[src/rtl/multiplier_unit_pkg.sv]
// Shared definitions for multiplier_unit.
//   IN_W   : operand width
//   OUT_W  : product / memory word width (2*IN_W)
//   ADDR_W : memory address width
//   DEPTH  : words per block (2**ADDR_W)
//   state_t: controller states FILL, FULL, READ, DRAIN
package multiplier_unit_pkg;

  localparam int IN_W   = 16;
  localparam int OUT_W  = 2 * IN_W;
  localparam int ADDR_W = 6;
  localparam int DEPTH  = 2 ** ADDR_W;

  typedef enum logic [1:0] {
    FILL  = 2'd0,
    FULL  = 2'd1,
    READ  = 2'd2,
    DRAIN = 2'd3
  } state_t;

endpackage

[src/rtl/multiplier_unit.sv]
// multiplier_unit
// Streams IN_W x IN_W products into an external DEPTH x OUT_W two-port SRAM,
// one product per clock, then reads the whole block back with a valid strobe.
// Memory port A is the read port, port B the write port; the memory's
// active-low chip enables are driven as cenA=~EN_readMem, cenB=~EN_writeMem.
//
// Optional build macro: MULT_SIGNED_EN -- operands are two's complement and
// the product is the signed OUT_W result. Undefined (default): unsigned.
//
// Ports:
//   CLK, RST       clock (rising edge), asynchronous active-high reset
//   EN_mult        operand pair valid; taken on an edge where RDY_mult=1
//   EN_blockRead   readout request, level, only looked at in FULL
//   mult_input0/1  operands
//   readMem_val    memory port-A read data, 1-cycle latency
//   RDY_mult       ready to accept an operand pair
//   EN_readMem     memory read enable (active-high)
//   EN_writeMem    memory write enable (active-high)
//   VALID_memVal   memVal_data carries a read word this cycle
//   writeMem_val   write data
//   memVal_data    readout data, 0 when not valid
//   writeMem_addr  write address
//   readMem_addr   read address
//   state_dbg      current controller state (state_t encoding)
//
// Handshake: a pair transfers on a rising edge where EN_mult=1 and RDY_mult=1;
// the producer may hold or change operands freely while RDY_mult=0. There is
// no back-pressure on the write or read-data paths.
module multiplier_unit
  import multiplier_unit_pkg::*;
(
  input  logic              CLK,
  input  logic              RST,
  input  logic              EN_mult,
  input  logic              EN_blockRead,
  input  logic [IN_W-1:0]   mult_input0,
  input  logic [IN_W-1:0]   mult_input1,
  input  logic [OUT_W-1:0]  readMem_val,
  output logic              RDY_mult,
  output logic              EN_readMem,
  output logic              EN_writeMem,
  output logic              VALID_memVal,
  output logic [OUT_W-1:0]  writeMem_val,
  output logic [OUT_W-1:0]  memVal_data,
  output logic [ADDR_W-1:0] writeMem_addr,
  output logic [ADDR_W-1:0] readMem_addr,
  output logic [1:0]        state_dbg
);

  localparam logic [ADDR_W-1:0] LAST_ADDR = ADDR_W'(DEPTH - 1);
  localparam logic [ADDR_W-1:0] ONE_ADDR  = ADDR_W'(1);

  state_t            state;
  logic [ADDR_W-1:0] wr_ptr;
  logic [ADDR_W-1:0] rd_ptr;
  logic              rdy;
  logic              wr_en;
  logic [ADDR_W-1:0] wr_addr;
  logic [OUT_W-1:0]  product;
  logic              rd_valid;
  logic              accept;
  logic [OUT_W-1:0]  product_next;

  // RDY_mult is a register, so a pair is only taken once the ready level
  // has actually been presented to the producer (first edge after reset).
  assign accept = (state == FILL) && rdy && EN_mult;

`ifdef MULT_SIGNED_EN
  assign product_next = $signed({{(OUT_W-IN_W){mult_input0[IN_W-1]}}, mult_input0})
                      * $signed({{(OUT_W-IN_W){mult_input1[IN_W-1]}}, mult_input1});
`else
  assign product_next = {{(OUT_W-IN_W){1'b0}}, mult_input0}
                      * {{(OUT_W-IN_W){1'b0}}, mult_input1};
`endif

  always_ff @(posedge CLK or posedge RST) begin
    if (RST) begin
      state    <= FILL;
      wr_ptr   <= '0;
      rd_ptr   <= '0;
      rdy      <= 1'b0;
      wr_en    <= 1'b0;
      wr_addr  <= '0;
      product  <= '0;
      rd_valid <= 1'b0;
    end else begin
      wr_en    <= 1'b0;
      // Read data comes back one cycle after each issue, so valid is simply
      // "were we issuing a read last cycle".
      rd_valid <= (state == READ);
      case (state)
        FILL: begin
          rdy <= 1'b1;
          if (accept) begin
            product <= product_next;
            wr_en   <= 1'b1;
            wr_addr <= wr_ptr;
            wr_ptr  <= wr_ptr + ONE_ADDR;
            // Last slot: the block is full; its write still issues next cycle.
            if (wr_ptr == LAST_ADDR) begin
              state <= FULL;
              rdy   <= 1'b0;
            end
          end
        end
        FULL: begin
          rdy <= 1'b0;
          if (EN_blockRead) state <= READ;
        end
        READ: begin
          rd_ptr <= rd_ptr + ONE_ADDR;
          if (rd_ptr == LAST_ADDR) state <= DRAIN;
        end
        DRAIN: begin
          rd_ptr <= '0;
          rdy    <= 1'b1;
          state  <= FILL;
        end
        default: begin
          state <= FILL;
          rdy   <= 1'b0;
        end
      endcase
    end
  end

  assign RDY_mult      = rdy;
  assign EN_writeMem   = wr_en;
  assign writeMem_addr = wr_addr;
  assign writeMem_val  = product;
  assign EN_readMem    = (state == READ);
  assign readMem_addr  = rd_ptr;
  assign VALID_memVal  = rd_valid;
  assign memVal_data   = rd_valid ? readMem_val : '0;
  assign state_dbg     = state;

endmodule

[config.mk]
export PLATFORM = ihp-sg13g2
export DESIGN_NAME = multiplier_unit
export DESIGN_NICKNAME = d
export VERILOG_FILES = /design/src/rtl/multiplier_unit_pkg.sv /design/src/rtl/multiplier_unit.sv
export SDC_FILE = /design/constraint.sdc
export NUM_CORES = 1
export LEC_CHECK = 0
export BUFFER_PORTS_ARGS = -buffer_cell sg13g2_buf_2
export CAP_MARGIN = 20
export CORE_ASPECT_RATIO = 1.4
export CORE_MARGIN = 25
export CORE_UTILIZATION = 45
export DETAILED_ROUTE_END_ITERATION = 10
export HOLD_SLACK_MARGIN = 0.1
export SYNTH_ARGS = -nofsm -noshare
export SYNTH_HDL_FRONTEND = slang
export SYNTH_SLANG_ARGS = --single-unit
export TNS_END_PERCENT = 30
[constraint.sdc]
create_clock -name CLK -period 13.5 [get_ports CLK]
set_input_delay 2.025 -clock CLK [delete_from_list [all_inputs] [get_ports CLK]]
set_output_delay 2.025 -clock CLK [all_outputs]
set_load 0.1 [all_outputs]
* Yosys cells after proc, flatten, opt, wreduce, memory -nomap -nowiden
Index checks and enable logic that the tools add are counted.
Storage, ports and cells: flip-flop bits (word level) 55, output and inout port bits 82, logic and storage cells 39
Cells by class: add/sub/neg operators 2, $mul 1, equal/unequal tests 9, mux-type cells 12, reductions and logical operators 7
Operators with widths (count):
- 16-bit by 16-bit multiplier with 32-bit output | 1
- 32-bit 2-to-1 mux | 1
- 6-bit by 1-bit adder with 6-bit output (second input constant) | 2
- 6-bit equality test (second input constant) | 2
- 6-bit case mux with 2 select lines | 1
- 2-bit 2-to-1 mux | 4
- 2-bit case mux with 4 select lines | 1
- 2-bit equality test (second input constant) | 2
- 1-bit 2-to-1 mux | 4
- 2-bit by 1-bit != test with 1-bit output (second input constant) | 2
- 2-bit != test (second input constant) | 2
- 4-bit AND reduction | 1
- 1-bit case mux with 3 select lines | 1
- 3-bit nonzero test | 1
- 2-bit by 1-bit equality test with 1-bit output (second input constant) | 1
- 1-bit logical AND | 2
- 2-bit zero test | 1
- 2-bit AND reduction | 1
- 2-bit nonzero test | 1

* Logic depth before layout (Yosys ltp)
Gate-level depths: netlist of run 1.
word-level depth 5, mapped depth 34

* Worst setup path after synthesis of run 1
No wires, ideal clock.
path type input to register, start in mult_input0[0], end reg product[30] (netlist: writeMem_val[30]), library setup time 0.129 ns, data arrival time 5.606 ns, slack 7.765 ns, stages on the path 34, path buffers 8, cells stage by stage buf_4 -> and2_1 -> buf_2 -> and3_1 -> buf_1 -> nand2_1 -> a21oi_1 -> and3_1 -> buf_1 -> nor3_1 -> or3_1 -> a21o_1 -> buf_2 -> and4_1 -> nor4_1 -> xor2_1 -> buf_2 -> nand3b_1 -> and4_1 -> o21ai_1 -> buf_4 -> a21o_2 -> a21o_1 -> buf_8 -> a221oi_1 -> nor3_2 -> o21ai_1 -> a21oi_2 -> o21ai_1 -> a221oi_1 -> o21ai_1 -> a221oi_1 -> xnor2_1 -> o21ai_1
On the way: word-level cells in the longest chain between the ends 1
Ends and longest elaborated chain:
- from (decl) | RTL line multiplier_unit.sv:36 | input logic [IN_W-1:0] mult_input0,
- 16-bit by 16-bit multiplier with 32-bit output | RTL line multiplier_unit.sv:73 | * {{(OUT_W-IN_W){1'b0}}, mult_input1};
- to (signal assigned) | RTL line multiplier_unit.sv:95 | product <= product_next;
- to (decl) | RTL line multiplier_unit.sv:59 | logic [OUT_W-1:0] product;
No other way between the ends. A chain may end at the register's enable or synchronous reset.

* Worst setup path in the final report of run 1
start in mult_input0[2], end reg product[30] (netlist: writeMem_val[30])
Same word-level chain as after synthesis.

==> reports/summary.txt, run 1 <==
outcome = finished clean
NetSw = 1.47 mW
Sink Count = 55
largest net degree at the start of global routing = 9
Remaining Overflow, GRT = 0
FP Rows = 73
Num CTS Buffers = 9
dpl hpwl = 46600 µm
Setup crit start kind = input pin
fmax = 146 MHz
DIE WIDTH = 250 µm
Metal4 WL = 3250 µm
slowest stage cell, crit path = o21ai_1
reg2reg start = state_dbg[1]
clk buf depth = 2
post-synthesis xor/xnor area fraction = 0.249
layout overhead on the synthesized area = 0.628%
#FFs+latches synth = 55
Worst-path clk slew = 30 ps
fin cells = 2349
cell-internal power = 1.17 mW
Setup Skew = 4.86 ps
die footprint = 0.0823 mm²
Max stage delay on crit path = 350 ps
crit path capture type = flop
Final ANT Viol Nets = 0
Metal3 routed WL = 22000 µm
drt via density = 6.20
worst skew pair latency = 190 ps
drt initial violations = 902
mux cell area share after synthesis = 0.0101
register area share after synthesis = 0.107
Final setup viols = 0
Lkg Pwr = 1920 nW
ant diodes = 0
Synth top area share = 0.188
sw frac = 0.556
Hold WC Path Type = reg2reg
Syn Nets = 2328
clock share of power = 0.036
CTS tree = done
Worst Path Required = 13560 ps
Synthesis Warnings = 1
Crit Path Max Fanout = 8
first-pass GRT wire length = 84800 µm
critical path class = in2reg
Worst Reg2Reg Path Length in Cells = 9
max_cap viols = 0
Rel. slew slack = 0.783
pre-CTS worst setup slack = 6440 ps
slew of the pin with the lowest slew margin = 544 ps
share of layout cells above drive strength 1 = 0.0788
Critical path origin = mult_input0[2]
final hold viol count = 0
First-pass DRT Iterations = 5
Post-CTS Setup Repair Bufs = 0
placed insts = 2339
Die H = 330 µm
Reg-to-Reg End = state_dbg[0]
number of global-route vias before repair = 13517
Pwr Density = 104 mW/mm²
I/O Pins = 150
PostCTS Resize Cnt = 0
gpl congestion = 0.606
top_reg_cell synth = dfrbpq_1
final worst setup slack = 6670 ps
Hold EP = wr_ptr[2]
dominant cells by area after synthesis = xnor2_1 (19%), nand2_1 (12%), dfrbpq_1 (11%)
minimum clock period = 6830 ps
core area = 0.0550 mm²
Filler cells = 3625
Synth cell types = 39
Critical Path AT = 6890 ps
synthesized cell area = 0.0251 mm²
wl on Metal2 = 28900 µm
Initial Utilization = 0.457
port buffer count = 149
most used cell along the critical path = o21ai_1
RSZ-0062 raised after global routing = false
fin crit share = 0.506
DRT Wirelength = 54200 µm
hold path start = wr_ptr[2]
htree depth = 3
antenna violations before repair = 0
Combinational Power Share = 0.826
hold_buf cts = 0
fin util = 0.460
Simple-Gate Fraction of Synth Area = 0.322
area leader, netlist = xnor2_1
Residual DRC = 0
Compound-Gate Fraction of Synth Area = 0.198
post-DR wirelength/cell = 23.1 µm
total power = 2.64 mW
vias = 14569
Total Routing Usage GR = 0.0850
Hold Crit Depth = 1
register share of total power = 0.138
largest family of logic cells by synthesized area = simple AND/OR/NAND/NOR gates
area of the multi-input gates = 0.0196 mm²
Syn Inst Count = 2260
Mapped Avg Cell Area = 11.1 µm²
Final #Nets = 2418
reg-to-reg slack, setup = 11800 ps
most frequent cells in the layout = nand2_1 (405), xnor2_1 (326), o21ai_1 (237), buf_2 (149), nor2_1 (147)
total negative slack = 0 ps
tap cells = 0
Sequential Area = 0.00269 mm²
CP top delay family = compound AO/OA/AOI/OAI gates
pins over their fanout limit = 0
commonest non-fill, non-tap cell in the layout = nand2_1
Max VDD drop = 2.80 mV
Root Driver = buf_8
crit path buf inv count = 6
Slew Viols, Final = 0
## cells by family after synthesis
| logic type | count (synthesis) |
|---|---|
| multiplexers | 14 |
| buffers and inverters | 289 |
| flip-flops | 55 |
| AO/OA/AOI/OAI | 503 |
| AND/OR/NAND/NOR | 967 |
| XOR/XNOR | 432 |
## power groups by stage
| stage | Combinational (mW) | Sequential (mW) | Clock, mW |
|---|---|---|---|
| 5_1_grt | 2.42 | 0.372 | 0.103 |
| 4_1_cts | 2.19 | 0.366 | 0.0969 |
| 3_5_place_dp | 2.18 | 0.368 | 0 |
| 6_report | 2.18 | 0.365 | 0.0948 |
| 2_1_floorplan | 1.66 | 0.573 | 0 |
| 3_3_place_gp | 2.14 | 0.366 | 0 |
## per-stage QoR
| stage | hold slack (ps) | area, µm² |
|---|---|---|
| after global placement | 271 | 25100 |
| after floorplan | 260 | 25100 |
| after CTS | 286 | 25300 |
| after detailed placement | 275 | 25100 |
| after global routing | 291 | 25300 |
| final | 281 | 25300 |
## flip-flops by register name, indices dropped and copies added (netlist names)
name	flops
EN_writeMem	1
RDY_mult	1
VALID_memVal	1
readMem_addr	6
state_dbg	2
wr_ptr	6
writeMem_addr	6
writeMem_val	32
## metal layers
| metal | share of wire | up-vias | track usage |
|---|---|---|---|
| Metal1 | - | 7603 | - |
| Metal2 | 0.53 | 6515 | 0.226 |
| Metal3 | 0.41 | 449 | 0.122 |
| Metal4 | 0.060 | 2 | 0.00315 |
| Metal5 | 0.000074 | - | 0 |
## area by class of cell
class,count,area share
clock inverters,1,0.000215
inverters,88,0.0190
repair buffers,280,0.0910
clock buffers,9,0.00839
flip-flops and latches,55,0.107
multi-input cells,1916,0.775
## worst max path at each step
stage / slack, ps / depth (start not counted) / end
2_1_floorplan: 7770 / 34 / writeMem_val[30]
3_3_place_gp: 6530 / 30 / writeMem_val[30]
3_5_place_dp: 6440 / 30 / writeMem_val[30]
4_1_cts: 6640 / 30 / writeMem_val[30]
5_1_grt: 6120 / 28 / writeMem_val[30]
6_report: 6670 / 30 / writeMem_val[30]
## synthesized netlist by cell type (5+ instances only)
| library cell | count |
|---|---|
| nand2_1 | 405 |
| buf_2 | 39 |
| a21oi_2 | 5 |
| a22oi_1 | 57 |
| xor2_1 | 106 |
| xnor2_1 | 326 |
| buf_16 | 5 |
| or3_1 | 11 |
| nand2b_1 | 35 |
| o21ai_1 | 237 |
| nand3_1 | 62 |
| nor2b_1 | 21 |
| buf_4 | 21 |
| nor3_1 | 28 |
| dfrbpq_1 | 55 |
| and2_1 | 98 |
| buf_8 | 30 |
| or2_1 | 61 |
| and4_1 | 7 |
| a221oi_1 | 20 |
| nand2_2 | 14 |
| nand4_1 | 39 |
| nor2_1 | 147 |
| nand3b_1 | 10 |
| and3_1 | 16 |
| buf_1 | 106 |
| a21oi_1 | 135 |
| inv_1 | 87 |
| mux2_1 | 14 |
| a21o_1 | 48 |
## worst reg2reg max path: stages, from the launching register on
cell	delay [ps]
dfrbpq_1	230
nor2_1	80
nand3_1	260
inv_1	280
nand3_1	180
nor2_1	120
and2_1	150
nand3_1	120
a21oi_1	90
nand2b_1	80
(Power assumes the default switching activity.)
==> inputs of run 2 (changes only) <==
--- a/config.mk
+++ b/config.mk
@@ -5,6 +5,7 @@
 export SDC_FILE = /design/constraint.sdc
 export NUM_CORES = 1
 export LEC_CHECK = 0
+export ABC_AREA = 1
 export BUFFER_PORTS_ARGS = -buffer_cell sg13g2_buf_2
 export CAP_MARGIN = 20
 export CORE_ASPECT_RATIO = 1.4
==> constraint.sdc (replaced) <==
create_clock -name CLK -period 7 [get_ports CLK]
set_input_delay 1.05 -clock CLK [delete_from_list [all_inputs] [get_ports CLK]]
set_output_delay 1.05 -clock CLK [all_outputs]
set_load 0.1 [all_outputs]
==> reports/summary.txt, run 2 <==
Num CTS Buffers = 9
die footprint = 0.0746 mm²
Reg-to-Reg End = writeMem_val[8]
vias = 12407
Post-CTS Setup Repair Bufs = 0
Residual DRC = 0
most used cell along the critical path = nand2_2
hold_buf cts = 0
critical path class = in2reg
slowest stage cell, crit path = buf_1
PostCTS Resize Cnt = 0
area of the multi-input gates = 0.0166 mm²
Max stage delay on crit path = 230 ps
Metal4 WL = 2350 µm
core area = 0.0488 mm²
most frequent cells in the layout = nand2_1 (510), inv_1 (280), xnor2_1 (214), nor2_1 (184), xor2_1 (183)
synth cell count leaders = nand2_1 (510), inv_1 (279), xnor2_1 (214), nor2_1 (184), xor2_1 (183)
drt initial violations = 625
CTS tree = done
Final #Nets = 2357
Lkg Pwr = 1660 nW
pins over their fanout limit = 0
Mapped Avg Cell Area = 10.4 µm²
Worst Reg2Reg Path Length in Cells = 9
Remaining Overflow, GRT = 0
fin util = 0.473
Rel. slew slack = 0.843
Initial Utilization = 0.456
Final setup viols = 0
Hold WC Path Type = reg2reg
fmax = 219 MHz
Pwr Density = 161 mW/mm²
share of layout cells above drive strength 1 = 0.102
port buffer count = 149
Syn Inst Count = 2133
synthesized cell area = 0.0223 mm²
tap cells = 0
DIE WIDTH = 238 µm
Top Layer Used = Metal5
Synth cell types = 30
area leader, netlist = nand2_1
dominant cells by area after synthesis = nand2_1 (17%), xnor2_1 (14%), dfrbpq_1 (12%)
wl on Metal2 = 28300 µm
Hold Crit Depth = 1
#FFs+latches synth = 55
hold path start = wr_ptr[4]
register area share after synthesis = 0.121
total power = 3.73 mW
Hold EP = wr_ptr[4]
minimum clock period = 4570 ps
reg-to-reg slack, setup = 5100 ps
largest net degree at the start of global routing = 9
crit path capture type = flop
Metal3 routed WL = 16400 µm
Max VDD drop = 11.8 mV
I/O Pins = 150
reg2reg start = state_dbg[1]
Sequential Area = 0.00269 mm²
outcome = finished clean
Critical Path AT = 4630 ps
Synthesis Warnings = 1
drt via density = 5.42
Final ANT Viol Nets = 0
antenna violations before repair = 0
DRT Wirelength = 47000 µm
FP Rows = 69
first-pass GRT wire length = 74600 µm
Worst-path clk slew = 30 ps
RSZ-0062 raised after global routing = false
Filler cells = 3256
Setup Skew = 5.86 ps
First-pass DRT Iterations = 5
layout overhead on the synthesized area = 3.67%
clk buf depth = 2
gpl congestion = 0.593
htree depth = 3
total negative slack = 0 ps
top_reg_cell synth = dfrbpq_1
Sink Count = 55
max reg flops = 32
fin crit share = 0.653
Crit Path Max Fanout = 8
Syn Nets = 2201
Total Routing Usage GR = 0.0821
max_cap viols = 0
Synth top area share = 0.166
ant diodes = 0
commonest non-fill, non-tap cell in the layout = nand2_1
Worst Path Required = 7060 ps
Slew Viols, Final = 0
worst skew pair latency = 180 ps
post-DR wirelength/cell = 20.6 µm
Root Driver = buf_8
slew of the pin with the lowest slew margin = 395 ps
Die H = 313 µm
count leader, synth = nand2_1
number of global-route vias before repair = 11689
Setup crit start kind = input pin
final hold viol count = 0
dpl hpwl = 41900 µm
run 2: cell count changes in the layout (fill, tap and decap cells not counted), moves of 37 or more:
cell / delta
inv_1: +192
o21ai_1: -187
xnor2_1: -112
nand2_1: +105
xor2_1: +77
and2_1: -59
or2_1: -59
nand3_1: +55
buf_1: -43
nand2_2: +43
a22oi_1: -41
nand4_1: -38
nor2_1: +37
run 2: layout make-up:
cell class,count,share of cell area
Clock buffer,9,0.00919
Clock inverter,1,0.000236
Inverter,285,0.0676
Multi-Input combinational cell,1701,0.720
Sequential cell,55,0.117
Timing Repair Buffer,237,0.0862
run 2: per-layer routing:
layer,vias to the layer above,track usage
Metal1,6835,-
Metal2,5259,0.240
Metal3,311,0.103
Metal4,2,0.00162
Metal5,-,0
run 2: cell families after synthesis:
logic type	count (synthesis)	share of synthesized area
simple gates	1056	0.381
xor+xnor	397	0.259
buf+inv	377	0.132
compound gates	248	0.107
flops	55	0.121
run 2: power breakdown:
group | switching [mW] | internal (mW)
clock network | 0.0755 | 0.0952
registers | 0 | 0.414
logic | 1.78 | 1.36
total | 1.86 | 1.87
run 2: critical path, delay by kind of cell:
kind                   cells  cell delay, ps
XOR/XNOR                  12            1870
buffers and inverters      3             470
AND/OR/NAND/NOR           21            1250
run 2: metrics by stage:
step	instances	hold slack, ps	area, µm²	setup slack [ps]
after floorplan	2133	260	22300	2950
final	2288	283	23100	2430
after detailed placement	2278	273	22900	2210
after CTS	2288	284	23100	2400
after global routing	2288	305	23100	1990
after global placement	2278	275	22900	2300
run 2: worst max-delay path by stage:
| stage | start | to | slack (ps) |
|---|---|---|---|
| after floorplan | mult_input0[3] | writeMem_val[30] | 2950 |
| after global placement | mult_input0[4] | writeMem_val[29] | 2300 |
| after detailed placement | mult_input0[4] | writeMem_val[30] | 2210 |
| after CTS | mult_input0[4] | writeMem_val[30] | 2400 |
| after global routing | mult_input0[4] | writeMem_val[28] | 1990 |
| final | mult_input0[4] | writeMem_val[29] | 2430 |
